`src/rtl/minmax_window.sv`:
```
// Windowed min/max reducer: folds WIN upstream (min,max) pairs into one
// registered result with a valid/ready handshake on both sides.
module minmax_window #(
  parameter int DATA = 8,
  parameter int WIN  = 16
) (
  input  logic            clk,
  input  logic            rst,
  input  logic            in_valid,
  output logic            in_ready,
  input  logic [DATA-1:0] in_min,
  input  logic [DATA-1:0] in_max,
  input  logic            clear,
  output logic            out_valid,
  input  logic            out_ready,
  output logic [DATA-1:0] out_min,
  output logic [DATA-1:0] out_max,
  output logic            out_swap
);

  localparam int CW = $clog2(WIN + 1);
  localparam logic [CW-1:0] LAST = CW'(WIN - 1);

  typedef enum logic [1:0] {
    EMPTY,
    ACCUM,
    FULL
  } state_t;

  state_t          state;
  logic [CW-1:0]   count;
  logic [DATA-1:0] acc_min;
  logic [DATA-1:0] acc_max;
  logic            swap;

  logic            accept;
  logic            pair_swap;
  logic [DATA-1:0] nxt_min;
  logic [DATA-1:0] nxt_max;
  logic            nxt_swap;

  assign in_ready  = !rst && !clear
                   && (state != FULL || out_ready);
  assign accept    = in_valid && in_ready;
  assign pair_swap = in_min > in_max;

  // Strict compares so ties keep the accumulated value
  assign nxt_min  = (in_min < acc_min) ? in_min : acc_min;
  assign nxt_max  = (in_max > acc_max) ? in_max : acc_max;
  assign nxt_swap = swap | pair_swap;

  always_ff @(posedge clk or posedge rst) begin
    if (rst) begin
      state     <= EMPTY;
      count     <= '0;
      acc_min   <= '0;
      acc_max   <= '0;
      swap      <= 1'b0;
      out_valid <= 1'b0;
      out_min   <= '0;
      out_max   <= '0;
      out_swap  <= 1'b0;
    end else begin
      case (state)
        EMPTY: begin
          if (clear) begin
            count <= '0;
            swap  <= 1'b0;
          end else if (accept) begin
            acc_min <= in_min;
            acc_max <= in_max;
            swap    <= pair_swap;
            count   <= CW'(1);
            state   <= ACCUM;
          end
        end
        ACCUM: begin
          if (clear) begin
            count <= '0;
            swap  <= 1'b0;
            state <= EMPTY;
          end else if (accept) begin
            if (count == LAST) begin
              out_min   <= nxt_min;
              out_max   <= nxt_max;
              out_swap  <= nxt_swap;
              out_valid <= 1'b1;
              count     <= '0;
              swap      <= 1'b0;
              state     <= FULL;
            end else begin
              acc_min <= nxt_min;
              acc_max <= nxt_max;
              swap    <= nxt_swap;
              count   <= count + CW'(1);
            end
          end
        end
        FULL: begin
          // A retiring result may overlap the first pair of the next window
          if (out_ready) begin
            out_valid <= 1'b0;
            if (accept) begin
              acc_min <= in_min;
              acc_max <= in_max;
              swap    <= pair_swap;
              count   <= CW'(1);
              state   <= ACCUM;
            end else begin
              state <= EMPTY;
            end
          end
        end
        default: begin
          state     <= EMPTY;
          count     <= '0;
          swap      <= 1'b0;
          out_valid <= 1'b0;
        end
      endcase
    end
  end

endmodule
```
`config.mk`:
```
export PLATFORM = asap7
export DESIGN_NAME = minmax_window
export DESIGN_NICKNAME = d
export VERILOG_FILES = /design/src/rtl/minmax_window.sv
export SDC_FILE = /design/constraint.sdc
export NUM_CORES = 1
export LEC_CHECK = 0
export BUFFER_PORTS_ARGS = -buffer_cell BUFx2_ASAP7_75t_R
export CORE_ASPECT_RATIO = 1.4
export CORE_MARGIN = 0.75
export CORE_UTILIZATION = 36
export CORNER = BC
export CTS_CLUSTER_SIZE = 12
export DETAILED_ROUTE_END_ITERATION = 8
export PLACE_DENSITY_LB_ADDON = 0.15
export SYNTH_ARGS = -nofsm -noshare
export SYNTH_HDL_FRONTEND = slang
export SYNTH_SLANG_ARGS = --single-unit
```
`constraint.sdc`:
```
# times in ps, capacitances in fF
create_clock -name clk -period 238 [get_ports clk]
set_input_delay 11.9 -clock clk [delete_from_list [all_inputs] [get_ports clk]]
set_output_delay 11.9 -clock clk [all_outputs]
set_load 1 [all_outputs]
```
# Yosys cells after proc, flatten, opt, wreduce, memory -nomap -nowiden
# Index checks and enable logic that the tools add are counted.
[totals]
register_bits = 42
output_inout_bits = 19
[op_classes]
n_addsub = 1
n_lt_le_gt_ge = 3
eq_ne = 13
n_mux = 43
n_bitwise = 3
reduce_logical = 13
[op_table]
columns = ["operator", "count"]
rows = [
  ["2-to-1 mux 8 bit", 14],
  ["one-hot mux 8 bit (3 select lines)", 2],
  ["2-to-1 mux 5 bit", 6],
  ["greater-than comparator 8 bit", 2],
  ["!= test 2 bit (second input constant)", 8],
  ["one-hot mux 5 bit (3 select lines)", 1],
  ["2-to-1 mux 2 bit", 6],
  ["2-to-1 mux 1 bit", 11],
  ["AND reduction 5 bit", 2],
  ["less-than comparator 8 bit", 1],
  ["!= test 3 bit (second input constant)", 2],
  ["one-hot mux 1 bit (3 select lines)", 2],
  ["one-hot mux 2 bit (3 select lines)", 1],
  ["AND reduction 6 bit", 1],
  ["adder 5 x 1 -> 5 bit (second input constant)", 1],
  ["== test 5 x 4 -> 1 bit (second input constant)", 1],
  ["AND reduction 4 bit", 1],
  ["logical AND 1 bit", 3],
  ["nonzero test 3 bit", 1],
  ["== test 2 x 1 -> 1 bit (second input constant)", 1],
  ["== test 2 bit (second input constant)", 1],
  ["zero test 1 bit", 2],
  ["zero test 2 bit", 1],
  ["inverter 1 bit", 2],
  ["3 further kinds", 3],
]

# Logic depth before layout (Yosys ltp)
# Gate-level depths: netlist of run 1.
[depth]
ltp_word = 7
mapped_depth = 8
ltp_nobuf = 6

# Least setup slack after synthesis of run 1
# Ideal clock, no wire load.
[synth_path]
path_type = "reg2reg"
from = "register acc_max[7]"
to = "register out_max[3]"
setup_time_ps = 14.7
arrival_time_ps = 198.6
path_slack_ps = 24.7
stages_incl_launch_ff = 8
n_path_buf = 1
period_less_slack_ps = 213.3
cell_sequence = "DFFASRHQNx1 > XOR2x1 > AND5x1 > OA211x2 > OA21x2 > BUFx6f > AND2x2 > OA31x2"
[synth_via]
elab_chain_cells = 2
[synth_rtl]
columns = ["item", "line", "source"]
rows = [
  ["start: declaration", "33", "logic [DATA-1:0] acc_max;"],
  ["start signal: assignment", "71", "acc_max <= in_max;"],
  ["start signal: assignment", "93", "acc_max <= nxt_max;"],
  ["start signal: assignment", "105", "acc_max <= in_max;"],
  ["greater-than comparator 8 bit", "49", "assign nxt_max = (in_max > acc_max) ? in_max : acc_max;"],
  ["2-to-1 mux 8 bit", "49", ""],
  ["end signal: assignment", "85", "out_max <= nxt_max;"],
  ["end: declaration", "17", "output logic [DATA-1:0] out_max,"],
]
# No other way between the ends.
# A chain may end at the register's enable or synchronous reset.

# Worst setup path in the final report of run 1
[layout_path]
from = "register acc_min[1]"
to = "register out_min[4]"
[layout_via]
elab_chain_cells = 2
[layout_rtl]
columns = ["item", "line", "source"]
rows = [
  ["start: declaration", "32", "logic [DATA-1:0] acc_min;"],
  ["start signal: assignment", "70", "acc_min <= in_min;"],
  ["start signal: assignment", "92", "acc_min <= nxt_min;"],
  ["start signal: assignment", "104", "acc_min <= in_min;"],
  ["less-than comparator 8 bit", "48", "assign nxt_min = (in_min < acc_min) ? in_min : acc_min;"],
  ["2-to-1 mux 8 bit", "48", ""],
  ["end signal: assignment", "84", "out_min <= nxt_min;"],
  ["end: declaration", "16", "output logic [DATA-1:0] out_min,"],
]
# No other way between the ends.

==> impl_metrics.py, run 1 <==
metrics = {
    "run_status": {
        "outcome": "complete, no violations",
    },
    "drt": {
        "wl_um": 860,
        "antenna_left": 0,
        "routedLengthm2_um": 317,
        "dr_total_vias": 3054,
        "m3_length_um": 479,
        "firstDrtPassIters": 4,
        "drc_errors": 0,
        "drtIter0Drc": 47,
        "m4_length_um": 37,
        "wire_per_inst_um": 1.69,
        "vias_per_cell": 5.99,
    },
    "pwr": {
        "p_total_uw": 735,
        "powerDensity_mw_per_mm2": 14000,
        "peakVddDrop_mv": 4.65,
        "power_leakage_uw": 0.0278,
    },
    "timing": {
        "hold_viol": 0,
        "worst_pin_slew_ps": 103,
        "setup_tns_ps": 0,
        "setup_viol": 0,
        "max_slew_margin_pct": 67.9,
        "period_share_pct": 95.1,
        "slew_violations": 0,
        "fin_hold_ws_ps": 0.920,
        "clock_skew_ps": 2.91,
        "fmax_mhz": 4420,
        "rsz0062_at_grt": "false",
        "fin_crit_ps": 226,
    },
    "floorplan": {
        "dieArea_um2": 155,
        "ios": 40,
        "die_x_um": 10.7,
        "rows": 47,
        "initial_core_util_pct": 36.8,
        "core_area_um2": 116,
        "die_y_um": 14.4,
    },
    "finish": {
        "diodes": 0,
        "fin_nets": 436,
        "area_growth_pct": 22.7,
        "fill_cells": 640,
        "final-seq-area_um2": 15.9,
        "final_cells": 510,
        "layout-drive-gt1-share_pct": 40.6,
        "utilization_pct": 45.2,
        "multi_input_area_um2": 23.6,
    },
    "logic_synthesis": {
        "ys_types": 38,
        "synthCells": 310,
        "yosys_most_used_dff": "DFFASRHQNx1",
        "syn_area_um2": 42.9,
        "synth-seq-cells": 42,
        "synth_area_per_cell_um2": 0.138,
        "ys_seq_area_share_pct": 37.1,
        "yosys_warnings": 1,
        "synthArstFlopShare_pct": 100,
    },
    "global_route": {
        "grtUsageTotal_pct": 7.10,
        "grt_first_pass_wirelength_mm": 1.39,
        "grt-ovfl-total": 0,
        "grt_pass1_vias": 3010,
        "grt_max_degree": 43,
    },
    "place": {
        "dpl.cell_count": 483,
        "gp_congestion": 0.553,
        "dp.final_hpwl_um": 666,
        "io_buffers": 39,
    },
    "flow_run": {
        "cap_viol_max_count": 0,
    },
    "worst_setup_path": {
        "cp.arrival_ps": 257,
        "cp_max_fo": 12,
        "required_ps": 269,
        "start_kind": "flop",
        "cp-end-kind": "flop",
        "r2r_slack_ps": 12,
        "timing_worst_setup_path_type": "flop to flop",
    },
    "clock_tree": {
        "cts.sinks": 42,
        "htree_levels": 2,
        "clk_pin_slew_ps": 21,
        "ctsRootBufferMaster": "BUFx4",
        "post_cts_resized": 0,
        "clkLatencyLatePin_ps": 44,
        "clock_path_buffers": 2,
        "cts_buffers": 5,
        "cts_tree": "built",
    },
    "worst_hold_path": {
        "hold_class": "input pin to flop",
    },
}
layout make-up:
class,count,share of cell area [%]
Multi-Input combinational cell,206,44.7
Sequential cell,42,30.2
Timing Repair Buffer,71,10.4
Tap cell,94,5.20
Inverter,47,3.93
Tie cell,42,3.49
Clock buffer,7,1.85
Clock inverter,1,0.138
path summary, 6_finish.rpt:
| kind | startpoint | endpoint | cells past startpoint |
|---|---|---|---|
| hold reg to reg | count[4]$_DFFE_PP0P_ | count[4]$_DFFE_PP0P_ | 1 |
| setup / recovery | acc_min[1]$_DFFE_PP0P_ | out_min[4]$_DFFE_PP0P_ | 6 |
| setup reg to reg | acc_min[1]$_DFFE_PP0P_ | out_min[4]$_DFFE_PP0P_ | 6 |
| min in group asynchronous | rst | count[4]$_DFFE_PP0P_ | 4 |
| hold / removal | in_min[1] | acc_min[1]$_DFFE_PP0P_ | 3 |
| max in group asynchronous | rst | out_min[0]$_DFFE_PP0P_ | 4 |
kinds of logic (layout without fill, tap and decap cells):
kind of cell | count (synthesis) | after routing | share of synthesized area [%]
compound gates | 87 | 87 | 26.6
xor+xnor | 16 | 16 | 6.08
buf+inv | 61 | 126 | 7.91
other cells | 1 | 42 | 0.102
flops | 42 | 42 | 37.1
simple gates | 98 | 98 | 20.7
fa+ha+maj | 5 | 5 | 1.53
cell usage in the layout, fill, tap and decap left out, types with 5 or more instances in the layout:
cell type	instances
NAND2x1	15
OA22x2	5
MAJx2	5
NOR2x1	17
TIEHIx1	42
DFFASRHQNx1	42
BUFx2	58
AO22x1	11
OA21x2	5
OAI21x1	7
XNOR2x2	8
XOR2x2	5
BUFx3	11
AND3x1	12
OA211x2	14
AOI21x1	10
AO21x1	15
BUFx4	5
OA31x2	10
OR2x2	18
OR3x1	11
INVx1	46
AND2x2	15
timing repair:
action | CTS | global route
hold endpoints to repair | 25 | 0
setup buffers | 0 | 0
setup endpoints to repair | 0 | 0
hold buffers | 19 | 0
flip-flops by register name (all words and copies together), names as in the netlist:
name and flops:
acc_max 8, acc_min 8, out_max 8, out_min 8, count 5, state 2, out_swap 1, out_valid 1
swap 1
critical path, stage by stage, from the launching register on:
cell	delay [ps]
DFFASRHQNx1	55
OA22x2	26
OA22x2	19
OA211x2	25
NOR2x1	38
AND3x1	28
OA31x2	19
power breakdown:
group / switching, µW / internal [µW]
Clock: 93.5 / 109
Sequential: 32.0 / 227
Combinational: 138 / 136
synth_stat cells, types with 5 or more instances:
cell | instances | area (µm²)
INVx1 | 46 | 2.01
DFFASRHQNx1 | 42 | 15.9
OR2x2 | 18 | 1.57
NOR2x1 | 17 | 1.49
AND2x2 | 15 | 1.31
AO21x1 | 15 | 1.31
NAND2x1 | 15 | 1.31
OA211x2 | 14 | 1.63
AND3x1 | 12 | 1.05
AO22x1 | 11 | 1.44
OR3x1 | 11 | 0.962
AOI21x1 | 10 | 1.17
OA31x2 | 10 | 2.19
XNOR2x2 | 8 | 1.28
OAI21x1 | 7 | 0.816
BUFx3 | 6 | 0.525
BUFx2 | 5 | 0.365
MAJx2 | 5 | 0.656
OA21x2 | 5 | 0.510
OA22x2 | 5 | 0.729
XOR2x2 | 5 | 0.802
layer usage:
layer	vias up	track usage, %	share of wire [%]
M7	-	0	0
M6	0	0	0
M5	0	2.25	2.9
M4	25	1.58	4.3
M3	104	15.9	56
M2	1708	14.4	37
M1	1217	-	-
stage by stage:
step / setup WS, ps / cell area [µm²]
6_report: 11.6 / 52.7
5_1_grt: 4.43 / 52.7
4_1_cts: 11.6 / 52.7
3_5_place_dp: 14.8 / 50.2
3_3_place_gp: 15.6 / 50.2
2_1_floorplan: 24.7 / 44.7
No activity file was read; power rests on OpenSTA's default activity.
==> run 2, diff against run 1 <==
==> constraint.sdc (replaced) <==
# times in ps, capacitances in fF
create_clock -name clk -period 235 [get_ports clk]
set_input_delay 11.75 -clock clk [delete_from_list [all_inputs] [get_ports clk]]
set_output_delay 11.75 -clock clk [all_outputs]
set_load 1 [all_outputs]
==> run 2 against run 1 <==
  * The run now ends with hold timing unresolved
  * Wire length fell by 1.2%
  * Die area stayed put
  * Combinational power up 2%
  * First-iteration DRC count shrank 30%
  * Final cell count decreased by 0.20%
  * Sequential share of layout area up 0.067 points
  * Flip-flop and latch count stayed put
  * Count of clock-buffer cells in the layout unchanged
  * Largest cell class unchanged
==> impl_metrics.py, run 2 (synthesized netlist as in run 1, its figures left out) <==
metrics = {
    "drt": {
        "drtIter0Drc": 33,
        "wire_per_inst_um": 1.67,
        "drc_errors": 0,
        "wl_um": 850,
        "dr_total_vias": 3034,
        "vias_per_cell": 5.96,
        "firstDrtPassIters": 2,
        "antenna_left": 0,
    },
    "timing": {
        "max_slew_margin_pct": 66.2,
        "period_share_pct": 94.9,
        "fin_hold_ws_ps": -2.68,
        "fmax_mhz": 4480,
        "worst_pin_slew_ps": 108,
        "clock_skew_ps": 2.84,
        "slew_violations": 0,
        "rsz0062_at_grt": "false",
        "setup_tns_ps": 0,
        "setup_viol": 0,
        "fin_crit_ps": 223,
        "hold_viol": 11,
    },
    "clock_tree": {
        "post_cts_resized": 0,
        "clkLatencyLatePin_ps": 43,
        "ctsRootBufferMaster": "BUFx4",
        "clk_pin_slew_ps": 19,
        "clock_path_buffers": 2,
        "cts.sinks": 42,
        "cts_buffers": 5,
        "htree_levels": 2,
        "cts_tree": "built",
    },
    "worst_setup_path": {
        "reg2reg_depth": 6,
        "cp_max_fo": 12,
        "crit_end": "out_min[0]$_DFFE_PP0P_",
        "cp_slowest_stage_delay_ps": 56,
        "timing_worst_setup_path_type": "flop to flop",
        "regToRegEndpoint": "out_min[0]$_DFFE_PP0P_",
        "required_ps": 266,
        "rr_startpoint": "acc_min[6]$_DFFE_PP0P_",
        "r2r_slack_ps": 12,
        "crit_chain": "OA22x2, AND3x1, OA211x2, NOR2x1, AND3x1, OA31x2",
        "cp-startpoint": "acc_min[6]$_DFFE_PP0P_",
        "crit_top_cell": "AND3x1",
        "cp-end-kind": "flop",
        "slowest_stage": "DFFASRHQNx1",
        "worstSetupPathDepth": 6,
        "cp_num_buf_inv": 0,
        "critical_path.top_delay_family": "simple AND/OR/NAND/NOR gates",
        "cp.arrival_ps": 254,
        "start_kind": "flop",
    },
    "finish": {
        "mostFrequentLayoutCells": "56 x BUFx2, 46 x INVx1, 42 x DFFASRHQNx1, 42 x TIEHIx1, 18 x OR2x2",
        "diodes": 0,
        "fin_nets": 435,
        "final-seq-area_um2": 15.9,
        "layout-drive-gt1-share_pct": 40.5,
        "area_growth_pct": 22.4,
        "multi_input_area_um2": 23.6,
        "fill_cells": 632,
        "final_common_cell": "BUFx2",
    },
    "run_status": {
        "violations": "hold timing",
        "outcome": "finished with violations",
    },
    "global_route": {
        "grt_pass1_vias": 3095,
        "grtUsageTotal_pct": 7.14,
        "grt_max_degree": 43,
        "grt-ovfl-total": 0,
        "grt_first_pass_wirelength_mm": 1.41,
    },
    "place": {
        "io_buffers": 39,
        "gp_congestion": 0.539,
        "dp.final_hpwl_um": 653,
    },
    "floorplan": {
        "initial_core_util_pct": 36.8,
        "die_y_um": 14.4,
        "dieArea_um2": 155,
        "rows": 47,
        "core_area_um2": 116,
        "ios": 40,
        "die_x_um": 10.7,
    },
    "worst_hold_path": {
        "hold_class": "input pin to async pin",
    },
    "pwr": {
        "powerDensity_mw_per_mm2": 14200,
        "peakVddDrop_mv": 3.77,
        "power_leakage_uw": 0.0278,
    },
    "flow_run": {
        "cap_viol_max_count": 0,
    },
}
## run 2: worst min path at each step
stage | cells past startpoint | slack (ps) | end | startpoint
5_1_grt | 4 | 0.9 | state[0]$_DFFE_PP0P_ | clear
4_1_cts | 3 | 0.3 | state[1]$_DFFE_PP0P_ | rst
3_5_place_dp | 3 | 35 | state[1]$_DFFE_PP0P_ | out_ready
6_report | 3 | -3 | count[2]$_DFFE_PP0P_ | rst
3_3_place_gp | 2 | 35 | acc_min[0]$_DFFE_PP0P_ | in_min[0]
2_1_floorplan | 2 | 14 | acc_max[7]$_DFFE_PP0P_ | in_max[7]
## run 2: worst reg2reg max path, stage by stage, from the launching register on
cell and delay (ps):
DFFASRHQNx1 56, OA22x2 23, AND3x1 14, OA211x2 31, NOR2x1 39, AND3x1 30, OA31x2 19
## run 2: metal layers
layer  routed length [µm]  vias up  track usage, %  part of all wire (%)
M1                      -     1215               -                     -
M2                    299     1700            13.6                    35
M3                    491       92            16.8                    58
M4                     36       27            1.63                   4.2
M5                     22        0            2.12                   2.6
M6                      0        0               0                     0
M7                      0        -               0                     0
## run 2: area by class of cell
cell class	instances	area share [%]
flip-flops and latches	42	30.3
clock inverters	1	0.139
inverters	47	3.94
well taps	94	5.22
repair buffers	70	10.2
tie cells	42	3.50
clock buffers	7	1.86
multi-input cells	206	44.8
## run 2: power by group
| group | internal, µW | switching (µW) |
|---|---|---|
| clock | 111 | 94.4 |
| combinational | 139 | 141 |
| sequential | 229 | 31.8 |
## run 2: timing repair
| item | CTS | global route |
|---|---|---|
| endpoints found under the hold margin | 19 | 0 |
| setup buffers | 0 | 0 |
| hold buffers | 17 | 0 |
## run 2: through the flow
stage	area (µm²)	worst slack [ps]	total power, µW	cells	utilization [%]
6_report	52.5	12.0	746	509	45.1
5_1_grt	52.5	4.87	775	509	45.1
4_1_cts	52.5	11.7	753	509	45.1
3_5_place_dp	50.3	13.8	542	484	43.1
3_3_place_gp	50.3	16.6	540	484	43.1
2_1_floorplan	44.7	21.7	501	351	-
==> run 3, diff against run 2 <==
--- a/config.mk
+++ b/config.mk
@@ -13,6 +13,7 @@
 export CTS_CLUSTER_SIZE = 12
 export DETAILED_ROUTE_END_ITERATION = 8
 export PLACE_DENSITY_LB_ADDON = 0.15
+export REMOVE_ABC_BUFFERS = 1
 export SYNTH_ARGS = -nofsm -noshare
 export SYNTH_HDL_FRONTEND = slang
 export SYNTH_SLANG_ARGS = --single-unit
==> run 3 against run 2 <==
  * The flow still finishes with violations (hold timing)
  * Final cell count decreased by 0.79%
  * Sequential power about the same
  * Maximum frequency decreased by 0.31%
  * Clock skew increased by 0.45 ps
  * Critical path depth increased by 1
  * Wire length increased by 0.12%
  * Hold slack improved by 2.6 ps
  * Count of clock-buffer cells in the layout decreased by 1
  * Largest cell class unchanged
==> impl_metrics.py, run 3 (synthesized netlist as in run 1, its figures left out) <==
metrics = {
    "timing": {
        "setup_viol": 0,
        "rsz0062_at_grt": "false",
        "max_slew_margin_pct": 69.5,
        "setup_tns_ps": 0,
        "fin_crit_ps": 224,
        "fmax_mhz": 4470,
        "worst_pin_slew_ps": 97.7,
        "period_share_pct": 95.2,
        "worst_slack_ps": 11.3,
        "hold_viol": 2,
        "slew_violations": 0,
        "fin_hold_ws_ps": -0.121,
        "clock_skew_ps": 3.29,
    },
    "place": {
        "dp.final_hpwl_um": 646,
        "io_buffers": 39,
        "placed_area_um2": 50.4,
        "gp_congestion": 0.550,
        "place_ws_ps": 14.4,
    },
    "finish": {
        "area_growth_pct": 21.3,
        "fin_nets": 433,
        "post-route-cell-area_um2": 52.1,
        "mostFrequentLayoutCells": "52 x BUFx2, 46 x INVx1, 42 x DFFASRHQNx1, 42 x TIEHIx1, 18 x OR2x2",
        "final_common_cell": "BUFx2",
        "layout-drive-gt1-share_pct": 39.9,
        "diodes": 0,
        "utilization_pct": 44.7,
    },
    "drt": {
        "m4_length_um": 52,
        "dr_total_vias": 3051,
        "wire_per_inst_um": 1.69,
        "firstDrtPassIters": 4,
        "wl_um": 851,
        "antenna_left": 0,
        "routedLengthm2_um": 330,
        "vias_per_cell": 6.04,
        "drtIter0Drc": 42,
        "drc_errors": 0,
        "m3_length_um": 446,
    },
    "floorplan": {
        "ios": 40,
        "core_area_um2": 116,
        "initial_core_util_pct": 36.8,
        "die_y_um": 14.4,
        "rows": 47,
        "die_x_um": 10.7,
        "dieArea_um2": 155,
    },
    "worst_setup_path": {
        "cp.arrival_ps": 253,
        "r2r_slack_ps": 11,
        "crit_chain": "NAND2x1, AND4x1, OA211x2, NOR2x1, BUFx3, AOI21x1, OA31x2",
        "start_kind": "flop",
        "cp_slowest_stage_delay_ps": 55,
        "cp-end-kind": "flop",
        "required_ps": 264,
        "timing_worst_setup_path_type": "flop to flop",
        "cp_max_fo": 11,
        "slowest_stage": "DFFASRHQNx1",
    },
    "pwr": {
        "powerDensity_mw_per_mm2": 13500,
        "power_leakage_uw": 0.0274,
        "peakVddDrop_mv": 3.56,
    },
    "run_status": {
        "violations": "hold timing",
        "outcome": "finished with violations",
    },
    "clock_tree": {
        "post_cts_resized": 0,
        "cts.sinks": 42,
        "clk_pin_slew_ps": 19,
        "ctsRootBufferMaster": "BUFx4",
        "clock_path_buffers": 2,
        "htree_levels": 2,
        "cts_buffers": 5,
        "clkLatencyLatePin_ps": 43,
        "cts_tree": "built",
    },
    "global_route": {
        "grtUsageTotal_pct": 7.16,
        "grt-ovfl-total": 0,
        "grt_max_degree": 43,
        "grt_pass1_vias": 3003,
        "grt_first_pass_wirelength_mm": 1.41,
    },
    "flow_run": {
        "cap_viol_max_count": 0,
    },
    "worst_hold_path": {
        "hold_class": "input pin to async pin",
    },
}
==> run 3: worst paths after layout <==
path | from | end | depth (start not counted)
setup / recovery | acc_min[5]$_DFFE_PP0P_ | out_min[1]$_DFFE_PP0P_ | 7
hold / removal | rst | out_valid$_DFFE_PP0P_ | 3
setup reg to reg | acc_min[5]$_DFFE_PP0P_ | out_min[1]$_DFFE_PP0P_ | 7
hold reg to reg | count[4]$_DFFE_PP0P_ | count[4]$_DFFE_PP0P_ | 1
max in group asynchronous | rst | out_min[1]$_DFFE_PP0P_ | 3
min in group clk | out_ready | state[1]$_DFFE_PP0P_ | 4
==> run 3: stage by stage <==
stage,instances,power [µW]
floorplan,337,485
finish,505,703
global placement,486,549
detailed placement,486,550
CTS,504,708
global route,505,731
==> run 3: worst max-delay path: cells and delay by family (launching register included) <==
kind / cells / cell delay [ps]
AOI/OAI and AO/OA: 3 / 54
buffers and inverters: 1 / 27
DFF: 1 / 55
and+or+nand+nor: 3 / 75
==> run 3: what timing repair did <==
action,CTS,global route
setup buffers,0,0
hold buffers,12,1
endpoints found under the hold margin,15,1
==> run 3: cell type report <==
class	count	area [µm²]
Multi-Input combinational cell	206	23.6
Timing Repair Buffer	68	5.25
Inverter	47	2.07
Tie cell	42	1.84
Clock buffer	6	0.685
Sequential cell	42	15.9
Fill cell	638	64.4
Tap cell	94	2.74
==> run 3: power breakdown <==
group | internal, µW | switching [µW] | leakage [µW]
clock network | 70.4 | 83.5 | 0.000533
registers | 230 | 29.7 | 0.00461
logic | 144 | 145 | 0.0222
total | 444 | 259 | 0.0274
==> run 3: routing by layer <==
| layer | part of all wire (%) | up-vias | GRT usage [%] |
|---|---|---|---|
| M1 | - | 1211 | - |
| M2 | 39 | 1700 | 16.1 |
| M3 | 52 | 118 | 14.9 |
| M4 | 6.1 | 22 | 1.66 |
| M5 | 2.6 | 0 | 2.06 |
| M6 | 0 | 0 | 0 |
| M7 | 0 | - | 0 |
